### config.mk
export PLATFORM = ihp-sg13g2
export DESIGN_NAME = wb_commit
export DESIGN_NICKNAME = d
export VERILOG_FILES = /design/src/rtl/wb_commit.sv
export SDC_FILE = /design/constraint.sdc
export NUM_CORES = 1
export LEC_CHECK = 0
export ABC_CLOCK_PERIOD_IN_PS = 1950
export BUFFER_PORTS_ARGS = -buffer_cell sg13g2_buf_2
export CAP_MARGIN = 40
export CORE_ASPECT_RATIO = 1.75
export CORE_MARGIN = 24
export CORE_UTILIZATION = 58
export DETAILED_ROUTE_END_ITERATION = 8
export PLACE_DENSITY = 0.89
export SYNTH_ARGS = -nofsm -noshare
export SYNTH_HDL_FRONTEND = slang
export SYNTH_SLANG_ARGS = --single-unit
### constraint.sdc
create_clock -name clk -period 1.95 [get_ports clk]
set_clock_uncertainty 0.15 [all_clocks]
set_input_delay 0.2925 -clock clk [delete_from_list [all_inputs] [get_ports clk]]
set_output_delay 0.2925 -clock clk [all_outputs]
set_load 0.01 [all_outputs]
### src/rtl/wb_commit.sv
// wb_commit: register-file write-back arbiter.
// Channel A (in-order pipeline) owns the single write port whenever it is valid.
// Channel B (late MDU/CP0 results) is buffered in a small FIFO and drained on
// idle A cycles. pend_rs/pend_rt flag decode sources that still wait on B.
// Optional macro WB_COMMIT_LOAD_EXT_EN enables byte/half load extension on A.
// Handshake: B transfers on b_valid && b_ready; b_ready depends only on
// registered state, and A is never stalled.
module wb_commit #(
    parameter int DW    = 32,
    parameter int AW    = 5,
    parameter int DEPTH = 4
) (
    input  logic                       clk,
    input  logic                       reset_n,
    input  logic                       a_valid,
    input  logic [AW-1:0]              a_rw,
    input  logic [DW-1:0]              a_data,
    input  logic [2:0]                 a_loadtype,
    input  logic [1:0]                 a_addr_lo,
    input  logic                       b_valid,
    output logic                       b_ready,
    input  logic [AW-1:0]              b_rw,
    input  logic [DW-1:0]              b_data,
    input  logic [AW-1:0]              d_rs,
    input  logic [AW-1:0]              d_rt,
    output logic                       pend_rs,
    output logic                       pend_rt,
    output logic                       rf_we,
    output logic [AW-1:0]              rf_waddr,
    output logic [DW-1:0]              rf_wdata,
    output logic [$clog2(DEPTH+1)-1:0] q_count
);

    localparam int PW = $clog2(DEPTH);
    localparam int CW = $clog2(DEPTH+1);

    logic          rf_we_q, rf_we_d;
    logic [AW-1:0] rf_waddr_q, rf_waddr_d;
    logic [DW-1:0] rf_wdata_q, rf_wdata_d;
    logic [PW-1:0] rd_ptr_q, rd_ptr_d;
    logic [PW-1:0] wr_ptr_q, wr_ptr_d;
    logic [CW-1:0] count_q, count_d;
    logic          rdy_en_q, rdy_en_d;
    logic [AW-1:0] mem_rw_q   [DEPTH];
    logic [AW-1:0] mem_rw_d   [DEPTH];
    logic [DW-1:0] mem_data_q [DEPTH];
    logic [DW-1:0] mem_data_d [DEPTH];

    logic [DW-1:0] a_wdata;
    logic          push;
    logic          pop;
    logic          full;

`ifdef WB_COMMIT_LOAD_EXT_EN
    logic [7:0]  ld_byte;
    logic [15:0] ld_half;

    // Select the addressed byte/half of the load word and extend it.
    always_comb begin
        ld_byte = a_data[{a_addr_lo, 3'b000} +: 8];
        ld_half = a_data[{a_addr_lo[1], 4'b0000} +: 16];
        case (a_loadtype)
            3'd1:    a_wdata = {{(DW-8){1'b0}}, ld_byte};
            3'd2:    a_wdata = {{(DW-8){ld_byte[7]}}, ld_byte};
            3'd3:    a_wdata = {{(DW-16){1'b0}}, ld_half};
            3'd4:    a_wdata = {{(DW-16){ld_half[15]}}, ld_half};
            default: a_wdata = a_data;
        endcase
    end
`else
    logic unused_load_ports;
    assign a_wdata           = a_data;
    assign unused_load_ports = ^{a_loadtype, a_addr_lo};
`endif

    // rdy_en_q keeps b_ready low during reset and raises it one edge later.
    assign full    = (count_q == CW'(DEPTH));
    assign b_ready = rdy_en_q && !full;
    assign push    = b_valid && b_ready && (b_rw != '0);
    assign pop     = !a_valid && (count_q != '0);

    // Write-port arbitration, FIFO pointers and storage update.
    always_comb begin
        rf_we_d    = 1'b0;
        rf_waddr_d = rf_waddr_q;
        rf_wdata_d = rf_wdata_q;
        rd_ptr_d   = rd_ptr_q;
        wr_ptr_d   = wr_ptr_q;
        count_d    = count_q;
        rdy_en_d   = 1'b1;
        mem_rw_d   = mem_rw_q;
        mem_data_d = mem_data_q;

        if (a_valid) begin
            if (a_rw != '0) begin
                rf_we_d    = 1'b1;
                rf_waddr_d = a_rw;
                rf_wdata_d = a_wdata;
            end
        end else if (pop) begin
            rf_we_d    = 1'b1;
            rf_waddr_d = mem_rw_q[rd_ptr_q];
            rf_wdata_d = mem_data_q[rd_ptr_q];
            rd_ptr_d   = rd_ptr_q + 1'b1;
        end

        if (push) begin
            mem_rw_d[wr_ptr_q]   = b_rw;
            mem_data_d[wr_ptr_q] = b_data;
            wr_ptr_d             = wr_ptr_q + 1'b1;
        end

        case ({push, pop})
            2'b10:   count_d = count_q + 1'b1;
            2'b01:   count_d = count_q - 1'b1;
            default: count_d = count_q;
        endcase
    end

    // Pending-source detection over the incoming push and all live entries.
    always_comb begin
        logic [PW-1:0] idx;
        idx     = '0;
        pend_rs = 1'b0;
        pend_rt = 1'b0;
        if (push && (b_rw == d_rs)) pend_rs = 1'b1;
        if (push && (b_rw == d_rt)) pend_rt = 1'b1;
        for (int i = 0; i < DEPTH; i++) begin
            idx = rd_ptr_q + PW'(i);
            if (CW'(i) < count_q) begin
                if (mem_rw_q[idx] == d_rs) pend_rs = 1'b1;
                if (mem_rw_q[idx] == d_rt) pend_rt = 1'b1;
            end
        end
        if (d_rs == '0) pend_rs = 1'b0;
        if (d_rt == '0) pend_rt = 1'b0;
    end

    // State registers; reset empties the queue and clears the write port.
    always_ff @(posedge clk or negedge reset_n) begin
        if (!reset_n) begin
            rf_we_q    <= 1'b0;
            rf_waddr_q <= '0;
            rf_wdata_q <= '0;
            rd_ptr_q   <= '0;
            wr_ptr_q   <= '0;
            count_q    <= '0;
            rdy_en_q   <= 1'b0;
            for (int i = 0; i < DEPTH; i++) begin
                mem_rw_q[i]   <= '0;
                mem_data_q[i] <= '0;
            end
        end else begin
            rf_we_q    <= rf_we_d;
            rf_waddr_q <= rf_waddr_d;
            rf_wdata_q <= rf_wdata_d;
            rd_ptr_q   <= rd_ptr_d;
            wr_ptr_q   <= wr_ptr_d;
            count_q    <= count_d;
            rdy_en_q   <= rdy_en_d;
            mem_rw_q   <= mem_rw_d;
            mem_data_q <= mem_data_d;
        end
    end

    assign rf_we    = rf_we_q;
    assign rf_waddr = rf_waddr_q;
    assign rf_wdata = rf_wdata_q;
    assign q_count  = count_q;

endmodule

==> results.ini, run 1 <==
[outcome]
violations=max-fanout violations, negative setup slack
status=complete, but fails checks

[clock_network]
numCtsBuffers=49
cts_sinks=194
root_buffer=buf_8
clkSlewWorstSetupHoldPaths_ns=0.03
h-tree-depth=5
clock_latency_ns=0.37
tritoncts=done
clockBufferDepth=3

[setup_path]
worst_setup_path_start_kind=flop
required_ns=2.03
path_max_fanout=7
cp_slowest_stage_delay_ns=0.26
path_class=reg2reg
slowest_stage=mux4_1
crit_arrival_ns=2.30
critPathCaptureType=flop
rrSetupSlack_ns=-0.27
cpMostUsedCell=buf_1
crit_chain=buf_8 > buf_16 > mux4_1 > buf_1 > buf_1 > buf_1 > buf_1 > buf_1 > buf_1 > buf_1 > buf_1 > buf_1 > buf_1 > buf_1 > buf_1 > buf_1 > buf_1 > buf_1 > a21oi_1 > o21ai_1
reg2reg_depth=20

[timing]
tightest_slew_ns=0.4470
slew_headroom_pct=82.17
setup_viol_count_final=3
drv_fanout=1
finalCritPeriodShare_pct=113.6
tns_ns=-0.4746
hold_viol_final=0
grt_setup_unrepaired=yes
setup_slack_ns=-0.2661
min_period_ns=2.216
slew_viol_final=0
fmax_mhz=451.2

[yosys]
synth.top_cell.area_share_pct=53.50
syn_inst=733
yosys_warnings=1
synth_top_area_cell=dfrbpq_1
synth_area_mm2=0.01776
seq_area_frac_synth_pct=53.50
synthTopCellsByArea=dfrbpq_1 54%, mux2_1 15%, mux4_1 11%
synth.avg_cell_area_um2=24.23
ys_ff_latch=194
ys_types=28
synth_fp_nets=826

[die]
die_w_um=180.3
initial_core_util_pct=59.33
die_area_mm2=0.05039
ios=137
design.core.area_mm2=0.02994
num_tap_cells=0
rows=60
die-height_um=279.5

[worst_hold_path]
min_path_type=in2reg
worst_hold_path.num_cells=4

[drt]
wl_metal2_um=20440
ant_nets=0
drc_errors=0
vias=7039
routed-wl-metal3_um=13740
dr.pass1.iters=4
drtIter0Drc=432
viasPerCell=6.867
wire_per_inst_um=35.24
routed_wl_um=36120
metal4_length_um=1938

[final_layout]
fin_nets=1118
drive_above_1_share_pct=21.85
antennaDiodeCount=0
area_growth_pct=21.36
final_cells=1025

[place]
port_buffers=131
dp_hpwl_um=26280
place_inst=920
place_congestion=0.5262

[grt]
grt_max_degree=17
grt_overflow=0
antenna_found_initial=0
grt_pass1_wl_um=53860
grt_usage_pct=9.361
grt_pass1_vias=7297

[power_and_ir_drop]
power_density_mw_per_mm2=839.4
vdd_drop_max_v=0.009595
p_leak_nw=731.5

[run]
maxCapViolations=0

cells in the final DEF (no fill, tap or decap), types with 5 or more instances in the layout:
master / instances
and2_1: 38
nand2_1: 41
o21ai_1: 40
mux4_1: 52
buf_2: 145
nor4_1: 6
xor2_1: 33
dlygate4sd3_1: 36
buf_8: 42
buf_1: 104
nor2_1: 13
inv_1: 10
nor3_1: 5
mux2_1: 148
nor4_2: 6
xnor2_1: 21
buf_16: 17
dfrbpq_1: 192
a21oi_1: 41
buf_4: 11
final timing paths:
| check | start | to |
|---|---|---|
| worst max-delay path | rd_ptr_q[0] | rf_waddr[4] |
| worst min-delay path | a_data[25] | rf_wdata[25] |
| worst max register to register | rd_ptr_q[0] | rf_waddr[4] |
| worst min register to register | rf_wdata[0] | rf_wdata[0] |
| max in group asynchronous | reset_n | mem_data_q[74] |
| min in group asynchronous | reset_n | mem_data_q[27] |
kinds of logic (layout without fill, tap and decap cells):
group	after synthesis	in the layout	synth area share [%]
AND/OR/NAND/NOR	121	121	5.873
AO/OA/AOI/OAI	90	90	4.780
buffers and inverters	73	365	5.118
flip-flops	194	194	53.50
XOR/XNOR	54	54	4.413
other	1	1	0.04086
multiplexers	200	200	26.27
power breakdown:
group	internal, W	switching [W]	total [W]
sequential	0.00806	0.000805	0.00886
combinational	0.00327	0.00229	0.00556
clock	0.00244	0.00123	0.00367
final cells by class:
cell class	instances	area (um^2)
Timing Repair Buffer	306	3075
Clock inverter	2	10.89
Fill cell	1120	8381
Tie cell	1	7.258
Multi-Input combinational cell	465	7408
Clock buffer	49	1504
Sequential cell	194	9507
Inverter	8	43.55
per-stage QoR:
step                util [%]  instance area, um^2  setup slack (ns)  power (W)  hold WS, ns
detailed placement     64.04                19170           0.08490    0.01395       0.1262
finish                 72.01                21560           -0.2661    0.01810      0.03244
CTS                    71.52                21410          -0.09415    0.01785    0.0005085
global route           72.01                21560           -0.3794    0.01880    -0.004292
floorplan                  -                17760            0.2938    0.01249       0.1374
global placement       64.04                19170           0.09555    0.01376       0.1221
cells in the mapped netlist (all sizes together):
library cell	instances
and2	38
and4	1
mux2	148
buf	65
nor4	12
a22oi	4
nand3	3
a21oi	41
o21ai	40
xor2	33
tiehi	1
nor2	14
a221oi	4
nor3	5
dfrbpq	194
a21o	1
and3	1
nand2	41
inv	8
or2	4
xnor2	21
mux4	52
or4	2
repair_timing:
| action | CTS | global route |
|---|---|---|
| endpoints found under the setup margin | 2 | 2 |
| pin swaps | 7 | 2 |
| hold endpoints to repair | 123 | 0 |
| hold buffers | 36 | 0 |
| gates resized for setup | 16 | 3 |
| setup buffers | 4 | 14 |
critical path: cells and delay by family, from the launching register on:
kind | cells | cell delay, ns
buf+inv | 17 | 1.28
mux | 1 | 0.26
flops | 1 | 0.20
compound gates | 2 | 0.19
sequential cells by signal, indices dropped and copies added (netlist names):
signal / count
mem_data_q: 128
mem_rw_q: 20
q_count: 3
rd_ptr_q: 2
rdy_en_q: 1
rf_waddr: 5
rf_wdata: 32
rf_we: 1
wr_ptr_q: 2
per-layer routing:
metal	share of wire, %	global-route usage [%]
Metal2	57	25.89
Metal3	38	12.64
Metal4	5.4	0.6422
Metal5	0	0
No activity file was read; power rests on OpenSTA's default activity.
==> run 2: changes to the inputs <==
--- a/config.mk
+++ b/config.mk
@@ -8,11 +8,14 @@
 export ABC_CLOCK_PERIOD_IN_PS = 1950
 export BUFFER_PORTS_ARGS = -buffer_cell sg13g2_buf_2
 export CAP_MARGIN = 40
+export CELL_PAD_IN_SITES_DETAIL_PLACEMENT = 1
+export CELL_PAD_IN_SITES_GLOBAL_PLACEMENT = 1
 export CORE_ASPECT_RATIO = 1.75
 export CORE_MARGIN = 24
-export CORE_UTILIZATION = 58
+export CORE_UTILIZATION = 49
 export DETAILED_ROUTE_END_ITERATION = 8
 export PLACE_DENSITY = 0.89
 export SYNTH_ARGS = -nofsm -noshare
 export SYNTH_HDL_FRONTEND = slang
 export SYNTH_SLANG_ARGS = --single-unit
+export TNS_END_PERCENT = 10
==> run 2 against run 1 <==
The run still ends with max-fanout violations, negative setup slack unresolved. Fmax increased by 3.9%. Sequential power rose by 0.9%. Worst setup slack better by 0.083 ns. Total power rose by 1.7%. Flip-flop and latch count unchanged. Worst hold slack lost 0.0045 ns. Die area grew 14%. Clock power about the same. Via count grew 2.5%. Combinational power rose by 4.1%. Sequential share of layout area fell by 0.51 points. Critical endpoint is now rf_waddr[0]. Largest cell class unchanged.
==> results.ini, run 2 (same netlist as run 1, synthesis figures left out) <==
[timing]
slew_headroom_pct=83.33
setup_viol_count_final=3
grt_setup_unrepaired=yes
slew_viol_final=0
tightest_slew_ns=0.4180
min_period_ns=2.133
setup_slack_ns=-0.1831
hold_viol_final=0
finalCritPeriodShare_pct=109.4
tns_ns=-0.4825
fmax_mhz=468.8
drv_fanout=1

[clock_network]
root_buffer=buf_8
cts_sinks=194
tritoncts=done
clkSlewWorstSetupHoldPaths_ns=0.03
clockBufferDepth=3
h-tree-depth=5
numCtsBuffers=49
clock_latency_ns=0.38

[die]
design.core.area_mm2=0.03526
ios=137
die_w_um=191.9
rows=65
initial_core_util_pct=50.37
die_area_mm2=0.05755
num_tap_cells=0
die-height_um=299.9

[drt]
drtIter0Drc=350
vias=7216
drc_errors=0
dr.pass1.iters=4
ant_nets=0
routed-wl-metal3_um=15670
routed_wl_um=41040
wl_metal2_um=23900
wire_per_inst_um=39.35
viasPerCell=6.919
metal4_length_um=1455

[setup_path]
reg2reg_depth=19
crit_arrival_ns=2.24
crit_end=rf_waddr[0]
required_ns=2.05
path_class=reg2reg
critical_path.startpoint=rd_ptr_q[0]
rrSetupSlack_ns=-0.18
worstReg2RegStart=rd_ptr_q[0]
r2r_end=rf_waddr[0]
worst_setup_path_start_kind=flop
path_max_fanout=4
critPathCaptureType=flop

[final_layout]
final_common_cell=dfrbpq_1
most-common-layout-cells=192 x dfrbpq_1, 148 x mux2_1, 147 x buf_2
drive_above_1_share_pct=22.24
area_growth_pct=22.78
largest_register_ffs=128
fin_nets=1136
antennaDiodeCount=0
top_register=mem_data_q

[outcome]
status=complete, but fails checks
violations=max-fanout violations, negative setup slack

[power_and_ir_drop]
power_density_mw_per_mm2=844.1
vdd_drop_max_v=0.007710
p_clk_share_pct=20.0
p_leak_nw=934.3
combinationalPowerShare_pct=31.5
switchingPower_w=0.004588
power_frac_seq_pct=48.6
intPower_w=0.01382
netSwitchingFraction_pct=24.92

[place]
port_buffers=131
pre_cts_ws_ns=0.06215
place_congestion=0.5220
dp_hpwl_um=28430

[grt]
grt_usage_pct=9.158
grt_max_degree=17
grt_overflow=0
grt_pass1_wl_um=58840
grt_pass1_vias=7529
antenna_found_initial=0

[worst_hold_path]
min_path_type=in2reg

[run]
maxCapViolations=0

[run 2: worst max-delay path: stages (launching register included)]
cell and delay, ns:
dfrbpq_2 0.24, buf_8 0.11, mux4_1 0.28, buf_1 0.10, buf_1 0.07, buf_1 0.07
buf_1 0.07, buf_1 0.08, buf_1 0.08, buf_1 0.07, buf_1 0.06, buf_1 0.07
buf_1 0.07, buf_1 0.06, buf_1 0.07, buf_1 0.07, buf_1 0.07, buf_2 0.08
a21oi_2 0.06, o21ai_1 0.08
[run 2: stage by stage]
stage | area [um^2] | cells | total power, W | util [%] | hold WS (ns)
2_1_floorplan | 17760 | 733 | 0.01249 | - | 0.1374
3_3_place_gp | 19240 | 923 | 0.01378 | 54.57 | 0.1213
3_5_place_dp | 19240 | 923 | 0.01403 | 54.57 | 0.1249
4_1_cts | 21520 | 1019 | 0.01801 | 61.04 | 0.0005804
5_1_grt | 21810 | 1043 | 0.01912 | 61.85 | 0.002267
6_report | 21810 | 1043 | 0.01841 | 61.85 | 0.02796
[run 2: worst min path at each step]
stage          depth (start not counted)      endpoint          from
2_1_floorplan                          2   rf_waddr[0]   rf_waddr[0]
3_3_place_gp                           2   rf_wdata[9]   rf_wdata[9]
3_5_place_dp                           2  rf_wdata[29]  rf_wdata[29]
4_1_cts                                4   rf_wdata[7]     a_data[7]
5_1_grt                                4   rf_wdata[7]     a_data[7]
6_report                               4   rf_wdata[7]     a_data[7]
[run 2: timing repair]
item                                    in CTS  in global routing
endpoints found under the setup margin       2                  2
pin swaps                                   10                  9
resized for setup                           19                  8
hold endpoints to repair                   130                  7
setup buffers                               11                 18
hold buffers                                34                  6
cloned                                       0                  0
[run 2: metal layers]
layer   GRT usage (%)  share of wire [%]
Metal3          12.52                 38
Metal4         0.1080                3.5
Metal5              0              0.049
Metal2          25.40                 58
[run 2: layout make-up]
class,instances,area [um^2]
fill,1937,13450
sequential,194,9507
multi-input combinational,465,7435
timing repair buffer,324,3300
clock buffer,49,1504
inverter,8,43.55
clock inverter,2,10.89
tie,1,7.258
[run 2: power by group through the flow]
stage	logic [W]	clock network [W]	registers, W
after floorplan	0.00384	0	0.00865
after global placement	0.00497	0	0.00881
after detailed placement	0.00513	0	0.00891
after CTS	0.00542	0.00369	0.00890
after global routing	0.00616	0.00387	0.00909
final	0.00579	0.00368	0.00894
==> run 3: changes to the inputs <==
--- a/config.mk
+++ b/config.mk
@@ -5,16 +5,16 @@
 export SDC_FILE = /design/constraint.sdc
 export NUM_CORES = 1
 export LEC_CHECK = 0
-export ABC_CLOCK_PERIOD_IN_PS = 1950
+export ABC_CLOCK_PERIOD_IN_PS = 1800
 export BUFFER_PORTS_ARGS = -buffer_cell sg13g2_buf_2
 export CAP_MARGIN = 40
 export CELL_PAD_IN_SITES_DETAIL_PLACEMENT = 1
 export CELL_PAD_IN_SITES_GLOBAL_PLACEMENT = 1
 export CORE_ASPECT_RATIO = 1.75
 export CORE_MARGIN = 24
-export CORE_UTILIZATION = 49
+export CORE_UTILIZATION = 40
 export DETAILED_ROUTE_END_ITERATION = 8
-export PLACE_DENSITY = 0.89
+export PLACE_DENSITY = 0.78
 export SYNTH_ARGS = -nofsm -noshare
 export SYNTH_HDL_FRONTEND = slang
 export SYNTH_SLANG_ARGS = --single-unit
==> constraint.sdc (replaced) <==
create_clock -name clk -period 1.8 [get_ports clk]
set_clock_uncertainty 0.15 [all_clocks]
set_input_delay 0.27 -clock clk [delete_from_list [all_inputs] [get_ports clk]]
set_output_delay 0.27 -clock clk [all_outputs]
set_load 0.01 [all_outputs]
==> run 3 against run 2 <==
The flow still finishes with violations (max-fanout violations, negative setup slack). Sequential share of layout area decreased by 0.76 points. Total power increased by 6.4%. First-iteration DRC count decreased by 2.0%. Final area increased by 1.8%. Clock-buffer cell count unchanged. Sequential power increased by 7.4%. Critical endpoint is now pend_rt.
==> results.ini, run 3 (same netlist as run 1, synthesis figures left out) <==
[timing]
slew_viol_final=0
hold_viol_final=0
grt_setup_unrepaired=yes
slew_headroom_pct=81.81
fmax_mhz=483.2
setup_viol_count_final=2
drv_fanout=1
min_period_ns=2.069
tightest_slew_ns=0.4561
setup_slack_ns=-0.2694
finalCritPeriodShare_pct=115.0

[clock_network]
clkSlewWorstSetupHoldPaths_ns=0.03
clockBufferDepth=3
clock_latency_ns=0.38
tritoncts=done
cts_sinks=194
root_buffer=buf_8
h-tree-depth=5
numCtsBuffers=49

[final_layout]
multi_input_area_mm2=0.007412
antennaDiodeCount=0
fin_nets=1146
top_register=mem_data_q
largest_register_ffs=128
nFillCells=2611
most-common-layout-cells=192 x dfrbpq_1, 151 x buf_2, 148 x mux2_1
drive_above_1_share_pct=22.98
final_common_cell=dfrbpq_1
register_area_mm2=0.009507
final_area_mm2=0.02220
area_growth_pct=24.96

[grt]
grt_pass1_wl_um=58270
grt_pass1_vias=7542
grt_usage_pct=7.689
gr-usage-metal2_pct=20.90
grt-busiest-layer=Metal2
antenna_found_initial=0
globalRoutemetal4Util_pct=0.1665
gr-usage-metal3_pct=10.71
grt_overflow=0
grt_max_degree=17

[setup_path]
critPathTopFamily=buffers and inverters
critical_path.startpoint=rd_ptr_q[0]
path_class=reg2out
reg2reg_depth=8
slowest_stage=mux4_1
crit_end=pend_rt
crit_arrival_ns=1.65
crit_cells=10
worstReg2RegStart=rd_ptr_q[0]
required_ns=1.38
r2r_end=rf_wdata[6]
cp_slowest_stage_delay_ns=0.23
path_max_fanout=8
critPathCaptureType=output pin
worstPathBufferInverterCount=5
worst_setup_path_start_kind=flop
rrSetupSlack_ns=0.17
crit_chain=buf_16 > buf_16 > buf_16 > mux4_1 > buf_1 > xor2_1 > nor4_2 > a22oi_1 > a22oi_1 > buf_2
cpMostUsedCell=buf_16

[place]
dpl-instance-area_mm2=0.01950
pre_cts_ws_ns=0.01263
port_buffers=131
dp_hpwl_um=29100
place_congestion=0.4972

[run]
maxCapViolations=0

[drt]
ant_nets=0
drtIter0Drc=343
vias=6845
routed_wl_um=38690
wire_per_inst_um=36.74
dr.pass1.iters=4
drc_errors=0
viasPerCell=6.500

[die]
die_w_um=207.3
initial_core_util_pct=40.52
design.core.area_mm2=0.04384
ios=137
die-height_um=326.8
num_tap_cells=0
die_area_mm2=0.06774
rows=73

[power_and_ir_drop]
vdd_drop_max_v=0.009820
power_density_mw_per_mm2=882.4
p_leak_nw=1459

[outcome]
violations=max-fanout violations, negative setup slack
status=complete, but fails checks

[worst_hold_path]
min_path_type=in2reg
min-delay-start=a_data[16]

run 3: changes by cell type in the layout (fill, tap and decap cells not counted):
| cell | change |
|---|---|
| buf_16 | +3 |
| buf_1 | -23 |
| nor4_2 | -3 |
| buf_8 | -1 |
| buf_2 | +4 |
| buf_4 | +6 |
| dlygate4sd3_1 | +21 |
| a21oi_1 | +1 |
| nor4_1 | +3 |
| nor3_2 | +2 |
| a21oi_2 | -1 |
| nor3_1 | -2 |
run 3: worst min-delay path: stages:
cell     delay, ns
buf_2         0.06
and2_1        0.08
a21oi_1       0.05
o21ai_1       0.05
run 3: cell type report:
cell class,count,share of cell area [%]
flip-flops and latches,194,42.83
multi-input cells,465,33.39
repair buffers,334,16.72
clock buffers,49,6.776
inverters,8,0.1962
clock inverters,2,0.04904
tie cells,1,0.03270
run 3: worst min-delay path by stage:
| stage | to | cells past startpoint | slack (ns) |
|---|---|---|---|
| floorplan | rf_waddr[0] | 2 | 0.14 |
| global placement | rf_wdata[13] | 2 | 0.12 |
| detailed placement | rf_wdata[30] | 2 | 0.13 |
| CTS | rf_waddr[4] | 4 | 0.003 |
| global route | rf_wdata[2] | 4 | 0.01 |
| finish | rf_wdata[16] | 4 | 0.03 |
run 3: stage by stage:
step	hold slack, ns	power (W)	util (%)	TNS [ns]	std cells
4_1_cts	0.002719	0.01954	50.37	-0.5344	1048
6_report	0.02875	0.01959	50.63	-0.5213	1053
2_1_floorplan	0.1374	0.01353	-	0	733
3_3_place_gp	0.1205	0.01517	44.46	0	930
5_1_grt	0.01467	0.02044	50.63	-0.7550	1053
3_5_place_dp	0.1262	0.01538	44.48	0	931
run 3: metal layers:
metal	routed length [um]	up-vias	share of wire, %
Metal2	22790	3291	59
Metal5	0	-	0
Metal4	835	0	2.2
Metal1	-	3487	-
Metal3	15070	67	39
run 3: repair_timing:
item / CTS / global route
setup endpoints to repair: 2 / 21
hold buffers: 60 / 1
endpoints found under the hold margin: 156 / 1
pin swaps: 9 / 7
resized for setup: 7 / 8
setup buffers: 6 / 4
run 3: where the power goes:
group | internal, W | switching, W
Combinational | 0.00360 | 0.00243
Clock | 0.00264 | 0.00131
Sequential | 0.00873 | 0.000870
Total | 0.0150 | 0.00461
